==> config.mk <==
export PLATFORM = ihp-sg13g2
export DESIGN_NAME = s5_wr_arbiter_flat
export DESIGN_NICKNAME = d
export VERILOG_FILES = /design/src/rtl/axi_common_types_pkg.sv /design/src/rtl/s5_wr_arbiter_if.sv /design/src/rtl/noc_idx_fifo.sv /design/src/rtl/s5_wr_arbiter.sv /design/src/flat_wrapper.sv
export SDC_FILE = /design/constraint.sdc
export NUM_CORES = 1
export LEC_CHECK = 0
export ABC_AREA = 1
export BUFFER_PORTS_ARGS = -buffer_cell sg13g2_buf_2
export CAP_MARGIN = 30
export CORE_MARGIN = 24
export CORE_UTILIZATION = 39
export CTS_CLUSTER_DIAMETER = 40
export DETAILED_ROUTE_END_ITERATION = 12
export GPL_ROUTABILITY_DRIVEN = 0
export PLACE_DENSITY = 0.7
export SKIP_LAST_GASP = 1
export SLEW_MARGIN = 10
export SYNTH_ARGS = -nofsm -noshare
export SYNTH_HDL_FRONTEND = slang
export SYNTH_SLANG_ARGS = --single-unit
==> constraint.sdc <==
create_clock -name ACLK -period 4.4 [get_ports ACLK]
set_clock_uncertainty 0.15 [all_clocks]
set_input_delay 0.44 -clock ACLK [delete_from_list [all_inputs] [get_ports ACLK]]
set_output_delay 0.44 -clock ACLK [all_outputs]
set_load 0.02 [all_outputs]
==> src/rtl/axi_common_types_pkg.sv <==
// ---------------------------------------------------------------------------
// axi_common_types_pkg
// Shared AXI NoC constants and types used by the slave-port write arbiters.
// ---------------------------------------------------------------------------
package axi_common_types_pkg;

    localparam int unsigned AXI_ID_WIDTH    = 4;
    localparam int unsigned NOC_NUM_MASTERS = 4;
    localparam int unsigned NOC_MIDX_WIDTH  = 2;
    localparam int unsigned NOC_MAX_OUTST   = 4;

    typedef enum logic {
        ARB_IDLE,
        ARB_GRANT
    } wr_arb_state_e;

endpackage : axi_common_types_pkg

==> src/rtl/s5_wr_arbiter_if.sv <==
// ---------------------------------------------------------------------------
// s5_wr_arbiter_if
// Handshake/select bundle between the masters, slave S5 and the write arbiter.
// modport master : arbiter side (drives readys, S5 valids, mux selects)
// modport slave  : environment side (masters + S5 + payload muxes)
// Signals: m_awvalid/m_awready, S5_AWVALID/S5_AWREADY, aw_sel,
//          m_wvalid/m_wlast/m_wready, S5_WVALID/S5_WREADY, w_sel,
//          S5_BVALID/S5_BID/S5_BREADY, m_bvalid/m_bready.
// ---------------------------------------------------------------------------
interface s5_wr_arbiter_if
    import axi_common_types_pkg::*;
#(
    parameter int unsigned NUM_M = NOC_NUM_MASTERS,
    parameter int unsigned ID_W  = AXI_ID_WIDTH
) ();

    localparam int unsigned MIDX_W = $clog2(NUM_M);

    logic [NUM_M-1:0]  m_awvalid;
    logic [NUM_M-1:0]  m_awready;
    logic              S5_AWVALID;
    logic              S5_AWREADY;
    logic [MIDX_W-1:0] aw_sel;

    logic [NUM_M-1:0]  m_wvalid;
    logic [NUM_M-1:0]  m_wlast;
    logic [NUM_M-1:0]  m_wready;
    logic              S5_WVALID;
    logic              S5_WREADY;
    logic [MIDX_W-1:0] w_sel;

    logic              S5_BVALID;
    logic [ID_W-1:0]   S5_BID;
    logic              S5_BREADY;
    logic [NUM_M-1:0]  m_bvalid;
    logic [NUM_M-1:0]  m_bready;

    modport master (
        input  m_awvalid, S5_AWREADY, m_wvalid, m_wlast, S5_WREADY,
               S5_BVALID, S5_BID, m_bready,
        output m_awready, S5_AWVALID, aw_sel, m_wready, S5_WVALID, w_sel,
               S5_BREADY, m_bvalid
    );

    modport slave (
        output m_awvalid, S5_AWREADY, m_wvalid, m_wlast, S5_WREADY,
               S5_BVALID, S5_BID, m_bready,
        input  m_awready, S5_AWVALID, aw_sel, m_wready, S5_WVALID, w_sel,
               S5_BREADY, m_bvalid
    );

endinterface : s5_wr_arbiter_if

==> src/rtl/noc_idx_fifo.sv <==
// ---------------------------------------------------------------------------
// noc_idx_fifo
// Synchronous FIFO of master indices recording AW grant order for W steering.
// Ports: clk, rst (async, active-high), i_push/i_din, i_pop,
//        o_head (0 when empty), o_full, o_empty.
// ---------------------------------------------------------------------------
module noc_idx_fifo #(
    parameter int unsigned W     = 2,
    parameter int unsigned DEPTH = 4
) (
    input  logic         clk,
    input  logic         rst,
    input  logic         i_push,
    input  logic [W-1:0] i_din,
    input  logic         i_pop,
    output logic [W-1:0] o_head,
    output logic         o_full,
    output logic         o_empty
);

    localparam int unsigned PTR_W = (DEPTH > 1) ? $clog2(DEPTH) : 1;
    localparam int unsigned CNT_W = $clog2(DEPTH + 1);

    logic [W-1:0]     r_mem [DEPTH];
    logic [PTR_W-1:0] r_wr_ptr;
    logic [PTR_W-1:0] r_rd_ptr;
    logic [CNT_W-1:0] r_count;
    logic             w_do_push;
    logic             w_do_pop;

    // Pointer advance with wrap at DEPTH (DEPTH need not be a power of two)
    function automatic logic [PTR_W-1:0] ptr_inc(input logic [PTR_W-1:0] p);
        return (p == PTR_W'(DEPTH - 1)) ? '0 : p + PTR_W'(1);
    endfunction

    // A push into a full FIFO is only taken when a pop frees a slot this cycle
    assign w_do_pop  = i_pop && (r_count != '0);
    assign w_do_push = i_push && ((r_count != CNT_W'(DEPTH)) || w_do_pop);

    always_ff @(posedge clk or posedge rst) begin
        if (rst) begin
            r_wr_ptr <= '0;
            r_rd_ptr <= '0;
            r_count  <= '0;
        end else begin
            if (w_do_push) r_wr_ptr <= ptr_inc(r_wr_ptr);
            if (w_do_pop)  r_rd_ptr <= ptr_inc(r_rd_ptr);
            if (w_do_push && !w_do_pop)      r_count <= r_count + CNT_W'(1);
            else if (w_do_pop && !w_do_push) r_count <= r_count - CNT_W'(1);
        end
    end

    // Storage needs no reset: entries are only read while counted valid
    always_ff @(posedge clk) begin
        if (w_do_push) r_mem[r_wr_ptr] <= i_din;
    end

    assign o_full  = (r_count == CNT_W'(DEPTH));
    assign o_empty = (r_count == '0);
    assign o_head  = o_empty ? '0 : r_mem[r_rd_ptr];

endmodule : noc_idx_fifo

==> src/rtl/s5_wr_arbiter.sv <==
// ---------------------------------------------------------------------------
// s5_wr_arbiter
// Write-path controller for NoC slave port S5: round-robin AW arbitration,
// W steering in AW-grant order until WLAST, B routing by master index in BID.
// Ports: ACLK, ARESET (async, active-high), bus (s5_wr_arbiter_if.master).
// Only selects and valid/ready gating are produced; payload muxes are external.
// ---------------------------------------------------------------------------
module s5_wr_arbiter
    import axi_common_types_pkg::*;
#(
    parameter int unsigned NUM_M     = NOC_NUM_MASTERS,
    parameter int unsigned ID_W      = AXI_ID_WIDTH,
    parameter int unsigned MAX_OUTST = NOC_MAX_OUTST
) (
    input logic             ACLK,
    input logic             ARESET,
    s5_wr_arbiter_if.master bus
);

    localparam int unsigned MIDX_W = $clog2(NUM_M);

    wr_arb_state_e     r_state;
    wr_arb_state_e     w_state_nxt;
    logic [MIDX_W-1:0] r_aw_sel;
    logic [MIDX_W-1:0] w_aw_sel_nxt;
    logic [MIDX_W-1:0] r_rr_ptr;
    logic [MIDX_W-1:0] w_rr_ptr_nxt;

    logic [NUM_M-1:0]  w_m_awready;
    logic [NUM_M-1:0]  w_m_wready;
    logic [NUM_M-1:0]  w_m_bvalid;
    logic              w_awvalid;
    logic              w_wvalid;
    logic              w_bready;
    logic              w_push;
    logic              w_pop;
    logic              w_fifo_full;
    logic              w_fifo_empty;
    logic [MIDX_W-1:0] w_head;
    logic [MIDX_W-1:0] w_bidx;

    // Round-robin pick: first requester scanning upward from ptr+1, wrapping
    function automatic logic [MIDX_W-1:0] rr_pick(input logic [NUM_M-1:0]  req,
                                                  input logic [MIDX_W-1:0] ptr);
        logic [MIDX_W-1:0] idx;
        logic [MIDX_W-1:0] win;
        logic              found;
        win   = ptr;
        found = 1'b0;
        for (int unsigned i = 1; i <= NUM_M; i++) begin
            idx = ptr + MIDX_W'(i);
            if (!found && req[idx]) begin
                win   = idx;
                found = 1'b1;
            end
        end
        return win;
    endfunction

    // AW FSM state register
    always_ff @(posedge ACLK or posedge ARESET) begin
        if (ARESET) begin
            r_state  <= ARB_IDLE;
            r_aw_sel <= '0;
            r_rr_ptr <= MIDX_W'(NUM_M - 1);
        end else begin
            r_state  <= w_state_nxt;
            r_aw_sel <= w_aw_sel_nxt;
            r_rr_ptr <= w_rr_ptr_nxt;
        end
    end

    // AW FSM next state and outputs; a grant is held until its handshake
    always_comb begin
        w_state_nxt  = r_state;
        w_aw_sel_nxt = r_aw_sel;
        w_rr_ptr_nxt = r_rr_ptr;
        w_awvalid    = 1'b0;
        w_m_awready  = '0;
        w_push       = 1'b0;
        case (r_state)
            ARB_IDLE: begin
                if ((|bus.m_awvalid) && !w_fifo_full) begin
                    w_aw_sel_nxt = rr_pick(bus.m_awvalid, r_rr_ptr);
                    w_state_nxt  = ARB_GRANT;
                end
            end
            ARB_GRANT: begin
                w_awvalid             = 1'b1;
                w_m_awready[r_aw_sel] = bus.S5_AWREADY;
                if (bus.S5_AWREADY) begin
                    w_push       = 1'b1;
                    w_rr_ptr_nxt = r_aw_sel;
                    w_state_nxt  = ARB_IDLE;
                end
            end
            default: w_state_nxt = ARB_IDLE;
        endcase
    end

    noc_idx_fifo #(
        .W     (MIDX_W),
        .DEPTH (MAX_OUTST)
    ) u_fifo (
        .clk     (ACLK),
        .rst     (ARESET),
        .i_push  (w_push),
        .i_din   (r_aw_sel),
        .i_pop   (w_pop),
        .o_head  (w_head),
        .o_full  (w_fifo_full),
        .o_empty (w_fifo_empty)
    );

    // W steering from the FIFO head; nothing passes ahead of its AW
    always_comb begin
        w_wvalid   = 1'b0;
        w_m_wready = '0;
        if (!w_fifo_empty) begin
            w_wvalid           = bus.m_wvalid[w_head];
            w_m_wready[w_head] = bus.S5_WREADY;
        end
    end

    assign w_pop = !w_fifo_empty && bus.m_wvalid[w_head] && bus.S5_WREADY
                   && bus.m_wlast[w_head];

    // B routing by the master index in the top bits of BID
    assign w_bidx     = bus.S5_BID[ID_W-1 -: MIDX_W];
    assign w_m_bvalid = bus.S5_BVALID ? (NUM_M'(1) << w_bidx) : '0;
    assign w_bready   = bus.S5_BVALID && bus.m_bready[w_bidx];

    // Low BID bits carry the master's own transaction ID and are not decoded
    if (ID_W > MIDX_W) begin : g_bid_lo
        logic w_unused_bid_lo;
        assign w_unused_bid_lo = ^bus.S5_BID[ID_W-MIDX_W-1:0];
    end

    assign bus.S5_AWVALID = w_awvalid;
    assign bus.m_awready  = w_m_awready;
    assign bus.aw_sel     = r_aw_sel;
    assign bus.S5_WVALID  = w_wvalid;
    assign bus.m_wready   = w_m_wready;
    assign bus.w_sel      = w_head;
    assign bus.m_bvalid   = w_m_bvalid;
    assign bus.S5_BREADY  = w_bready;

endmodule : s5_wr_arbiter

==> src/flat_wrapper.sv <==
// flat-port wrapper written by rule: the top's interface ports become plain ports
module s5_wr_arbiter_flat import axi_common_types_pkg::*;
#(
    parameter int unsigned NUM_M     = NOC_NUM_MASTERS,
    parameter int unsigned ID_W      = AXI_ID_WIDTH,
    parameter int unsigned MAX_OUTST = NOC_MAX_OUTST
)
  (ACLK, ARESET, bus_m_awvalid, bus_S5_AWREADY, bus_m_wvalid, bus_m_wlast, bus_S5_WREADY, bus_S5_BVALID, bus_S5_BID, bus_m_bready, bus_m_awready, bus_S5_AWVALID, bus_aw_sel, bus_m_wready, bus_S5_WVALID, bus_w_sel, bus_S5_BREADY, bus_m_bvalid);
  s5_wr_arbiter_if #(.NUM_M(NUM_M), .ID_W(ID_W)) bus_i ();
  input logic ACLK;
  input logic ARESET;
  input wire logic [$bits(bus_i.m_awvalid)-1:0] bus_m_awvalid;
  input wire logic [$bits(bus_i.S5_AWREADY)-1:0] bus_S5_AWREADY;
  input wire logic [$bits(bus_i.m_wvalid)-1:0] bus_m_wvalid;
  input wire logic [$bits(bus_i.m_wlast)-1:0] bus_m_wlast;
  input wire logic [$bits(bus_i.S5_WREADY)-1:0] bus_S5_WREADY;
  input wire logic [$bits(bus_i.S5_BVALID)-1:0] bus_S5_BVALID;
  input wire logic [$bits(bus_i.S5_BID)-1:0] bus_S5_BID;
  input wire logic [$bits(bus_i.m_bready)-1:0] bus_m_bready;
  output wire logic [$bits(bus_i.m_awready)-1:0] bus_m_awready;
  output wire logic [$bits(bus_i.S5_AWVALID)-1:0] bus_S5_AWVALID;
  output wire logic [$bits(bus_i.aw_sel)-1:0] bus_aw_sel;
  output wire logic [$bits(bus_i.m_wready)-1:0] bus_m_wready;
  output wire logic [$bits(bus_i.S5_WVALID)-1:0] bus_S5_WVALID;
  output wire logic [$bits(bus_i.w_sel)-1:0] bus_w_sel;
  output wire logic [$bits(bus_i.S5_BREADY)-1:0] bus_S5_BREADY;
  output wire logic [$bits(bus_i.m_bvalid)-1:0] bus_m_bvalid;
  assign bus_i.m_awvalid = bus_m_awvalid;
  assign bus_i.S5_AWREADY = bus_S5_AWREADY;
  assign bus_i.m_wvalid = bus_m_wvalid;
  assign bus_i.m_wlast = bus_m_wlast;
  assign bus_i.S5_WREADY = bus_S5_WREADY;
  assign bus_i.S5_BVALID = bus_S5_BVALID;
  assign bus_i.S5_BID = bus_S5_BID;
  assign bus_i.m_bready = bus_m_bready;
  assign bus_m_awready = bus_i.m_awready;
  assign bus_S5_AWVALID = bus_i.S5_AWVALID;
  assign bus_aw_sel = bus_i.aw_sel;
  assign bus_m_wready = bus_i.m_wready;
  assign bus_S5_WVALID = bus_i.S5_WVALID;
  assign bus_w_sel = bus_i.w_sel;
  assign bus_S5_BREADY = bus_i.S5_BREADY;
  assign bus_m_bvalid = bus_i.m_bvalid;
  s5_wr_arbiter #(.NUM_M(NUM_M), .ID_W(ID_W), .MAX_OUTST(MAX_OUTST)) u_core (.ACLK(ACLK), .ARESET(ARESET), .bus(bus_i));
endmodule
* Word-level counts from Yosys, hierarchy flattened
Memories as Yosys holds them, arrays and structs flattened.
Index checks and enable logic that the tools add are counted.
** Word-level totals
- Register bits after elaboration :: 12
- Latch bits :: 0
- RAM bits :: 8
- Bits in read-only memories :: 0
- Input port bits :: 25
- Output and inout bits :: 19
- Word-level logic and storage cells :: 107
- Memories :: 1
** Memory list
- u_core.u_fifo.r_mem :: depth 4, bits a word 2, read ports 1, clocked after memory_dff 0, write ports 1, RTL line noc_idx_fifo.sv:24 : logic [W-1:0] r_mem [DEPTH];
** Cells by class
- $add $sub $neg :: 7
- Multiply operators :: 0
- Divide/modulo/power cells :: 0
- Magnitude comparators :: 9
- Eq/ne operators :: 4
- Shift-type cells :: 1
- Multiplexer cells :: 48
- Bitwise gates (word level) :: 3
- Reductions and logical operators :: 28
** Operators by type and width (count)
- $mux 1 :: 26
- $lt 2x3->1 const B :: 7
- $bmux 1 s2 :: 7
- $logic_and 1x1->1 :: 14
- $mux 2 :: 7
- $mux 4 :: 3
- $and 4x4->4 :: 2
- $logic_not 1->1 :: 7
- $add 2x1->2 const B :: 3
- $mux 3 :: 2
- $add 2x2->2 const B :: 2
- $demux 1 s2 :: 2
- $eq 2x2->1 const B :: 2
- $ge 2x1->1 const B :: 2
- $reduce_and 2->1 :: 2
- $reduce_or 4->1 :: 1
- $shl 1x2->4 const A :: 1
- $add 3x1->3 const B :: 1
- $eq 3x3->1 const B :: 1
- $logic_not 3->1 :: 1
- $ne 3x3->1 const B :: 1
- $reduce_bool 3->1 :: 1
- $sub 3x1->3 const B :: 1
- $pmux 1 s2 :: 1
- other kinds (3) :: 3

* Depth between registers and ports, before layout
Gate-level depths: netlist of run 1.
- Depth in word-level cells :: 19
- Mapped depth :: 15
- Gate-level depth less buffers :: 14

* Hierarchy
Synthesis of run 1 repeated with hierarchy kept, for this count alone.
** Second synthesis, totals
- Cell total of the unflattened synthesis :: 207
- Area total of the unflattened synthesis :: 2552.7 um^2
** By module, submodules not included
- noc_idx_fifo :: times used 1, cells an instance 96, area an instance 1402.5 um^2, sequential area each 734.8 um^2
- s5_wr_arbiter :: times used 1, cells an instance 111, area an instance 1150.2 um^2, sequential area each 244.9 um^2

* Worst setup path before layout of run 1
OpenSTA, ideal clock, no wires.
- Path type :: register to register
- Start point :: register u_core.u_fifo.r_rd_ptr[0]
- End point :: memory u_core.u_fifo.r_mem[1][0]
- Library setup time :: 0.123 ns
- Data arrival time :: 1.364 ns
- Required time :: 4.127 ns
- Setup slack :: 2.763 ns
- Cell stages (with the launch flop) :: 14
- Buffers on the path :: 1
- Period minus slack after synthesis :: 1.637 ns
- Cells stage by stage :: dfrbpq_1 > nand2_1 > nand3_1 > nand3_1 > buf_8 > nor3_1 > nor2_2 > nand2_1 > nand3_1 > nand2_2 > nand2_2 > nor3_2 > nor2_1 > a21oi_1
** Between the ends
- Longest elaborated chain between the ends :: 12
- Elaborated cells on any way between the ends :: 14
- Classes of those cells :: mux: 7; reduce/logical: 6; memory: 1
** RTL lines
- start, declared :: RTL line noc_idx_fifo.sv:26 : logic [PTR_W-1:0] r_rd_ptr;
- start signal, assigned :: RTL line noc_idx_fifo.sv:47 : if (w_do_pop) r_rd_ptr <= ptr_inc(r_rd_ptr);
- $mem_v2 4x2 *
- $mux 2 * :: RTL line noc_idx_fifo.sv:60 : assign o_head = o_empty ? '0 : r_mem[r_rd_ptr];
- $bmux 1 s2 :: RTL line s5_wr_arbiter.sv:125 : assign w_pop = !w_fifo_empty && bus.m_wvalid[w_head] && bus.S5_WREADY
- $mux 1 (not written as such) :: RTL line s5_wr_arbiter.sv:125
- $logic_and 1x1->1 (2 in a row) :: RTL line s5_wr_arbiter.sv:125
- $logic_and 1x1->1 * :: RTL line s5_wr_arbiter.sv:126 : && bus.m_wlast[w_head];
- $logic_and 1x1->1 * :: RTL line noc_idx_fifo.sv:37 : assign w_do_pop = i_pop && (r_count != '0);
- $logic_or 1x1->1 * :: RTL line noc_idx_fifo.sv:38 : assign w_do_push = i_push && ((r_count != CNT_W'(DEPTH)) || w_do_pop);
- $logic_and 1x1->1 * :: RTL line noc_idx_fifo.sv:38
- $mux 1 * :: RTL line noc_idx_fifo.sv:55 : if (w_do_push) r_mem[r_wr_ptr] <= i_din;
- $mux 1 (not written as such) * :: RTL line noc_idx_fifo.sv:55
- end, declared :: RTL line noc_idx_fifo.sv:24
Mark *: on every way between the ends. The rest lies on a longest branch, timed or not. The select of a mux whose other input is x is not followed.

* Final worst setup path of run 1
Same ends and word-level chain as after synthesis.

==> impl_metrics.ini, run 1 <==
[worst_setup_path]
cp.arrival_ps = 1870
startpoint_type = flop
cp_slowest_cell = dfrbpq_1
cp_max_fo = 8
cp.required_ps = 4310
path_delay_family = simple AND/OR/NAND/NOR gates
path_cells = nand2_1, nand3_1, nand3_1, nor3_1, nor2_2, nand2_1, nand3_1, nand2_2, nand2_2, nor3_2, nor2_1, a21oi_1
path_buf_inv = 0
cpPeakStageDelay_ps = 270
crit_top_cell = nand3_1
cp-end-kind = flop
criticalPathCategory = flop to flop

[sta]
slew_viol_final = 0
worstMarginPinSlew_ps = 296
relSlewSlack = 0.882
min_period_ps = 1960
finalSetupViolations = 0
hold_violations = 0
drv_fanout = 0
post-route-period-util = 0.445
fmax_mhz = 511
tns_ps = 0
rsz0062_at_grt = false

[pwr]
comb_power_share = 0.470
ir_drop_v = 0.00196
p_sw_mw = 0.365
internal_power_mw = 0.582
powerDensity_nw_per_um2 = 328
swShare = 0.386
p_clk_frac = 0.087
leakagePower_nw = 199
seqPwrFrac = 0.443

[run_status]
outcome = finished clean

[placement]
io_buffers = 41
hpwl_mm = 3.90

[layout]
area.growth.synth_to_final_pct = 19.9
drive_above_1_share = 0.253
fin_util = 0.488
final_nets = 268
antennaDiodeCount = 0

[logic_synthesis]
synth_most_common_cell = inv_1
synth_compound_area_frac = 0.107
synth-xor-area-share = 0.0482
synth_top_area_cell = dfrbpq_1
synth.top_cells.by_count = inv_1 (33), nor2_1 (23), nand2_1 (22), dfrbpq_1 (20)
yosys.area_share.simple = 0.333
synth_area_um2 = 2410
ys_seq_area_frac = 0.407
yosys_warnings = 1
synthMuxAreaShare = 0
synth-seq-cells = 20
syn_avg_cell_area_um2 = 12.8
synth_cell_types = 25
synth_comb_area_leader = simple AND/OR/NAND/NOR gates
yosysTopAreaCellShare = 0.407
synth_area_leaders = dfrbpq_1 (41%), inv_1 (7.5%), nor2_1 (6.9%)
synth_cells = 188
ys.flop_type = dfrbpq_1

[global_routing]
antenna_found_initial = 0
grt_remaining_overflow = 0
grt_pass1_wl_mm = 7.59
grt_pass1_vias = 1380
grt_use_total = 0.0416
grt_max_degree = 9

[floorplan]
dieArea_um2 = 16000
die_h_um = 127
dieWidth_um = 127
rows = 20
coreArea_um2 = 5910
num_io_pins = 44
nWellTaps = 0
start_util = 0.407

[route]
final_antenna_net_count = 0
wirelength_mm = 4.61
drc = 0
metal4_length_um = 51
vias = 1291
first_pass_iters = 4
wirelength_metal2_mm = 2.41
vias_per_cell = 5.36
wl_per_cell_um = 19.1
first_iter_violations = 37
wl_metal3_mm = 2.15

[min_path]
hold_path_class = flop to flop

[clock_network]
cts.sinks = 20
cts-root-buf = buf_4
clkLatencyLatePin_ps = 190
ctsLongestPathBuffers = 2
h-tree-depth = 2
cts_setup_buffers = 0
cts_tree = built
clk_pin_slew_ps = 40
cts_buffers = 5
cts_hold_buf = 0
cts.repair.resized = 0

[job]
maxCapViolCount = 0
[final timing paths]
kind,from,endpoint,slack (ps),depth (start not counted)
setup / recovery,u_core.u_fifo.r_rd_ptr[0],u_core.u_fifo.r_mem[1][0],2440,12
hold / removal,u_core.u_fifo.r_count[2],u_core.u_fifo.r_count[2],130,1
setup reg to reg,u_core.u_fifo.r_rd_ptr[0],u_core.u_fifo.r_mem[1][0],2440,12
hold reg to reg,u_core.u_fifo.r_count[2],u_core.u_fifo.r_count[2],130,1
max in group asynchronous,ARESET,u_core.u_fifo.r_wr_ptr[0],3420,3
min in group asynchronous,ARESET,u_core.r_state,420,2
[final cells by class]
| class | instances | area, µm² |
|---|---|---|
| inverter | 37 | 216 |
| fill | 376 | 3030 |
| timing repair buffer | 43 | 386 |
| sequential | 20 | 980 |
| clock buffer | 5 | 72.6 |
| tie | 8 | 58.1 |
| multi-input combinational | 128 | 1180 |
[flip-flops by register name, indices dropped and copies added (netlist names)]
register	flops
u_core.u_fifo.r_rd_ptr	2
u_core.u_fifo.r_mem	8
u_core.u_fifo.r_wr_ptr	2
u_core.u_fifo.r_count	3
u_core.bus.aw_sel	2
u_core.r_state	1
u_core.r_rr_ptr	2
[worst register-to-register path, stage delays in order (launching register included)]
cell,delay [ps]
dfrbpq_1,270
nand2_1,80
nand3_1,70
nand3_1,250
nor3_1,180
nor2_2,70
nand2_1,40
nand3_1,220
nand2_2,70
nand2_2,130
nor3_2,160
nor2_1,60
a21oi_1,60
[power groups by stage]
stage | sequential [mW] | clock (mW) | combinational [mW]
final | 0.420 | 0.0823 | 0.445
after floorplan | 0.419 | 0 | 0.340
after CTS | 0.422 | 0.0832 | 0.449
after detailed placement | 0.424 | 0 | 0.447
after global placement | 0.424 | 0 | 0.443
after global routing | 0.430 | 0.0903 | 0.509
[cells in the final DEF, fill, tap and decap left out, types with 5 or more instances in the layout]
master / instances
a21oi_1: 16
o21ai_1: 10
nand3_1: 11
inv_1: 33
nand2_2: 5
buf_2: 41
buf_4: 5
nand2_1: 22
nor3_1: 16
tiehi: 8
xnor2_1: 7
nor2_1: 23
dfrbpq_1: 20
[through the flow]
stage / worst slack (ps) / hold slack (ps) / total power [mW] / cells / cell area, µm²
2_1_floorplan: 2760 / 110 / 0.759 / 195 / 2460
3_3_place_gp: 2440 / 122 / 0.867 / 236 / 2820
3_5_place_dp: 2440 / 122 / 0.871 / 236 / 2820
4_1_cts: 2420 / 133 / 0.954 / 241 / 2890
5_1_grt: 2200 / 146 / 1.03 / 241 / 2890
6_report: 2440 / 129 / 0.947 / 241 / 2890
[logic make-up (layout without fill, tap and decap cells)]
kind of cell | after synthesis | in the layout
AOI/OAI and AO/OA | 28 | 28
xor gates and xnor gates | 8 | 8
buffers and inverters | 39 | 85
DFF | 20 | 20
other | 1 | 8
and+or+nand+nor | 92 | 92
[metal layers]
layer   vias up  track usage  part of all wire
Metal2      568       0.0993              0.52
Metal3        6       0.0703              0.47
Metal4        0            0             0.011
Metal1      717            -                 -
Metal5        -            0                 0
Note: power is estimated with default switching activity, not from simulation.
==> run 2, diff against run 1 <==
clock period = 2 ns   (was 4.4 ns; I/O delays follow)
==> run 2 against run 1 <==
Against the previous run:
- critical path type unchanged
- sequential power grew 120%
- cell count grew 2.1%
- largest cell class unchanged
- clock power grew 110%
- sequential cell count is the same
- maximum frequency grew 12%
- clock-buffer cell count is the same
- first-iteration DRC count grew 51%
- worst setup slack lost 2200 ps
==> impl_metrics.ini, run 2 (synthesis results as in run 1) <==
[run_status]
outcome = finished clean

[layout]
top_register = u_core.u_fifo.r_mem
n_fill_cell = 382
largest_registers = u_core.u_fifo.r_mem: 8 flops, u_core.u_fifo.r_count: 3 flops
layout.area.seq_um2 = 982
area.growth.synth_to_final_pct = 21.8
antennaDiodeCount = 0
multiInputGateArea_um2 = 1180
final_common_cell = buf_2
design_area_um2 = 2930
final_cell_mix = buf_2 (41), inv_1 (33), nor2_1 (23), nand2_1 (22), dfrbpq_1 (19)
largest_reg_flops = 8
drive_above_1_share = 0.256
final_nets = 273

[route]
vias_per_cell = 5.18
final_antenna_net_count = 0
wl_per_cell_um = 19.8
first_iter_violations = 56
first_pass_iters = 4
drc = 0
vias = 1275
wirelength_mm = 4.87

[min_path]
hold_path_class = input pin to flop
worstHoldPathCells = 2
min_from = bus_S5_AWREADY
min_to = u_core.r_state

[sta]
worst_slack_ps = 248
finalSetupViolations = 0
drv_fanout = 0
hold_violations = 0
post-route-period-util = 0.876
worstMarginPinSlew_ps = 264
tns_ps = 0
holdWs_ps = 23.4
rsz0062_at_grt = false
slew_viol_final = 0
fmax_mhz = 571
min_period_ps = 1750
relSlewSlack = 0.895

[clock_network]
cts.sinks = 20
cts-root-buf = buf_4
clkLatencyLatePin_ps = 190
ctsLongestPathBuffers = 2
cts_hold_buf = 0
cts_tree = built
cts_buffers = 5
clk_pin_slew_ps = 40
h-tree-depth = 2

[worst_setup_path]
criticalPathCategory = flop to flop
path_cells = inv_4, nand2_1, nand3_1, nand3_1, nor3_1, nor2_1, nand2_1, nand3_1, nand2_2, nand2_2, nor3_2, nor2_1, a21oi_1
timing.rr.end = u_core.u_fifo.r_mem[1][1]
cp.required_ps = 1910
crit_top_cell = nand3_1
cp-end-kind = flop
cp_max_fo = 7
cp.arrival_ps = 1660
cp_slowest_cell = dfrbpq_2
cpPeakStageDelay_ps = 220
startpoint_type = flop
reg2reg_depth = 13
rrSetupSlack_ps = 250
timing.rr.start = u_core.u_fifo.r_rd_ptr[0]

[pwr]
leakagePower_nw = 196
fin_total_pwr_mw = 2.14
ir_drop_v = 0.00590
powerDensity_nw_per_um2 = 730

[job]
maxCapViolCount = 0

[floorplan]
num_io_pins = 44
dieWidth_um = 127
rows = 20
start_util = 0.407
die_h_um = 127
dieArea_um2 = 16000
nWellTaps = 0
coreArea_um2 = 5910

[global_routing]
grt_use_total = 0.0424
antenna_found_initial = 0
grt_pass1_wl_mm = 7.73
grt_max_degree = 9
grt_pass1_vias = 1342
grt_remaining_overflow = 0

[placement]
hpwl_mm = 4.06
io_buffers = 41
pre_cts_slack_ps = 130
dpl_cell_area_um2 = 2820
-- run 2: changes by cell type in the layout (fill, tap and decap cells not counted) --
cell / before / now
buf_1: 2 / 6
buf_4: 5 / 6
dfrbpq_1: 20 / 19
dfrbpq_2: 0 / 1
-- run 2: how the worst max path moves through the flow --
stage	from	to	slack, ps
2_1_floorplan	u_core.u_fifo.r_rd_ptr[0]	u_core.u_fifo.r_mem[1][0]	360
3_3_place_gp	u_core.u_fifo.r_rd_ptr[0]	u_core.u_fifo.r_mem[1][0]	160
3_5_place_dp	u_core.u_fifo.r_rd_ptr[0]	u_core.u_fifo.r_mem[1][0]	130
4_1_cts	u_core.u_fifo.r_rd_ptr[0]	u_core.u_fifo.r_mem[1][1]	100
5_1_grt	u_core.u_fifo.r_count[0]	u_core.u_fifo.r_mem[1][1]	20
6_report	u_core.u_fifo.r_rd_ptr[0]	u_core.u_fifo.r_mem[1][1]	250
-- run 2: layout make-up --
class,count,share of cell area
Clock buffer,5,0.0247
Timing Repair Buffer,48,0.147
Sequential cell,20,0.335
Inverter,37,0.0736
Tie cell,8,0.0198
Multi-Input combinational cell,128,0.401
-- run 2: worst max-delay path, delay by kind of cell, from the launching register on --
| kind | cells | cell delay [ps] |
|---|---|---|
| flops | 1 | 220 |
| compound gates | 1 | 70 |
| buf+inv | 1 | 50 |
| simple gates | 11 | 1130 |
-- run 2: stage by stage --
step / std cells / util
2_1_floorplan: 195 / -
3_3_place_gp: 237 / 0.477
3_5_place_dp: 237 / 0.477
4_1_cts: 242 / 0.490
5_1_grt: 246 / 0.496
6_report: 246 / 0.496
-- run 2: repair_timing --
action,CTS,global route
resized for setup,0,1
setup endpoints to repair,0,12
setup buffers,0,4
-- run 2: layer usage --
layer / global-route usage / wire (µm) / share of wire
Metal5: 0 / 0 / 0
Metal2: 0.107 / 2650 / 0.55
Metal3: 0.0672 / 2210 / 0.45
Metal4: 0 / 1 / 0.00021
-- run 2: where the power goes --
group / switching [mW] / total, mW / internal (mW)
registers: 0.103 / 0.927 / 0.824
logic: 0.635 / 1.04 / 0.403
clock network: 0.0839 / 0.176 / 0.0918
total: 0.822 / 2.14 / 1.32
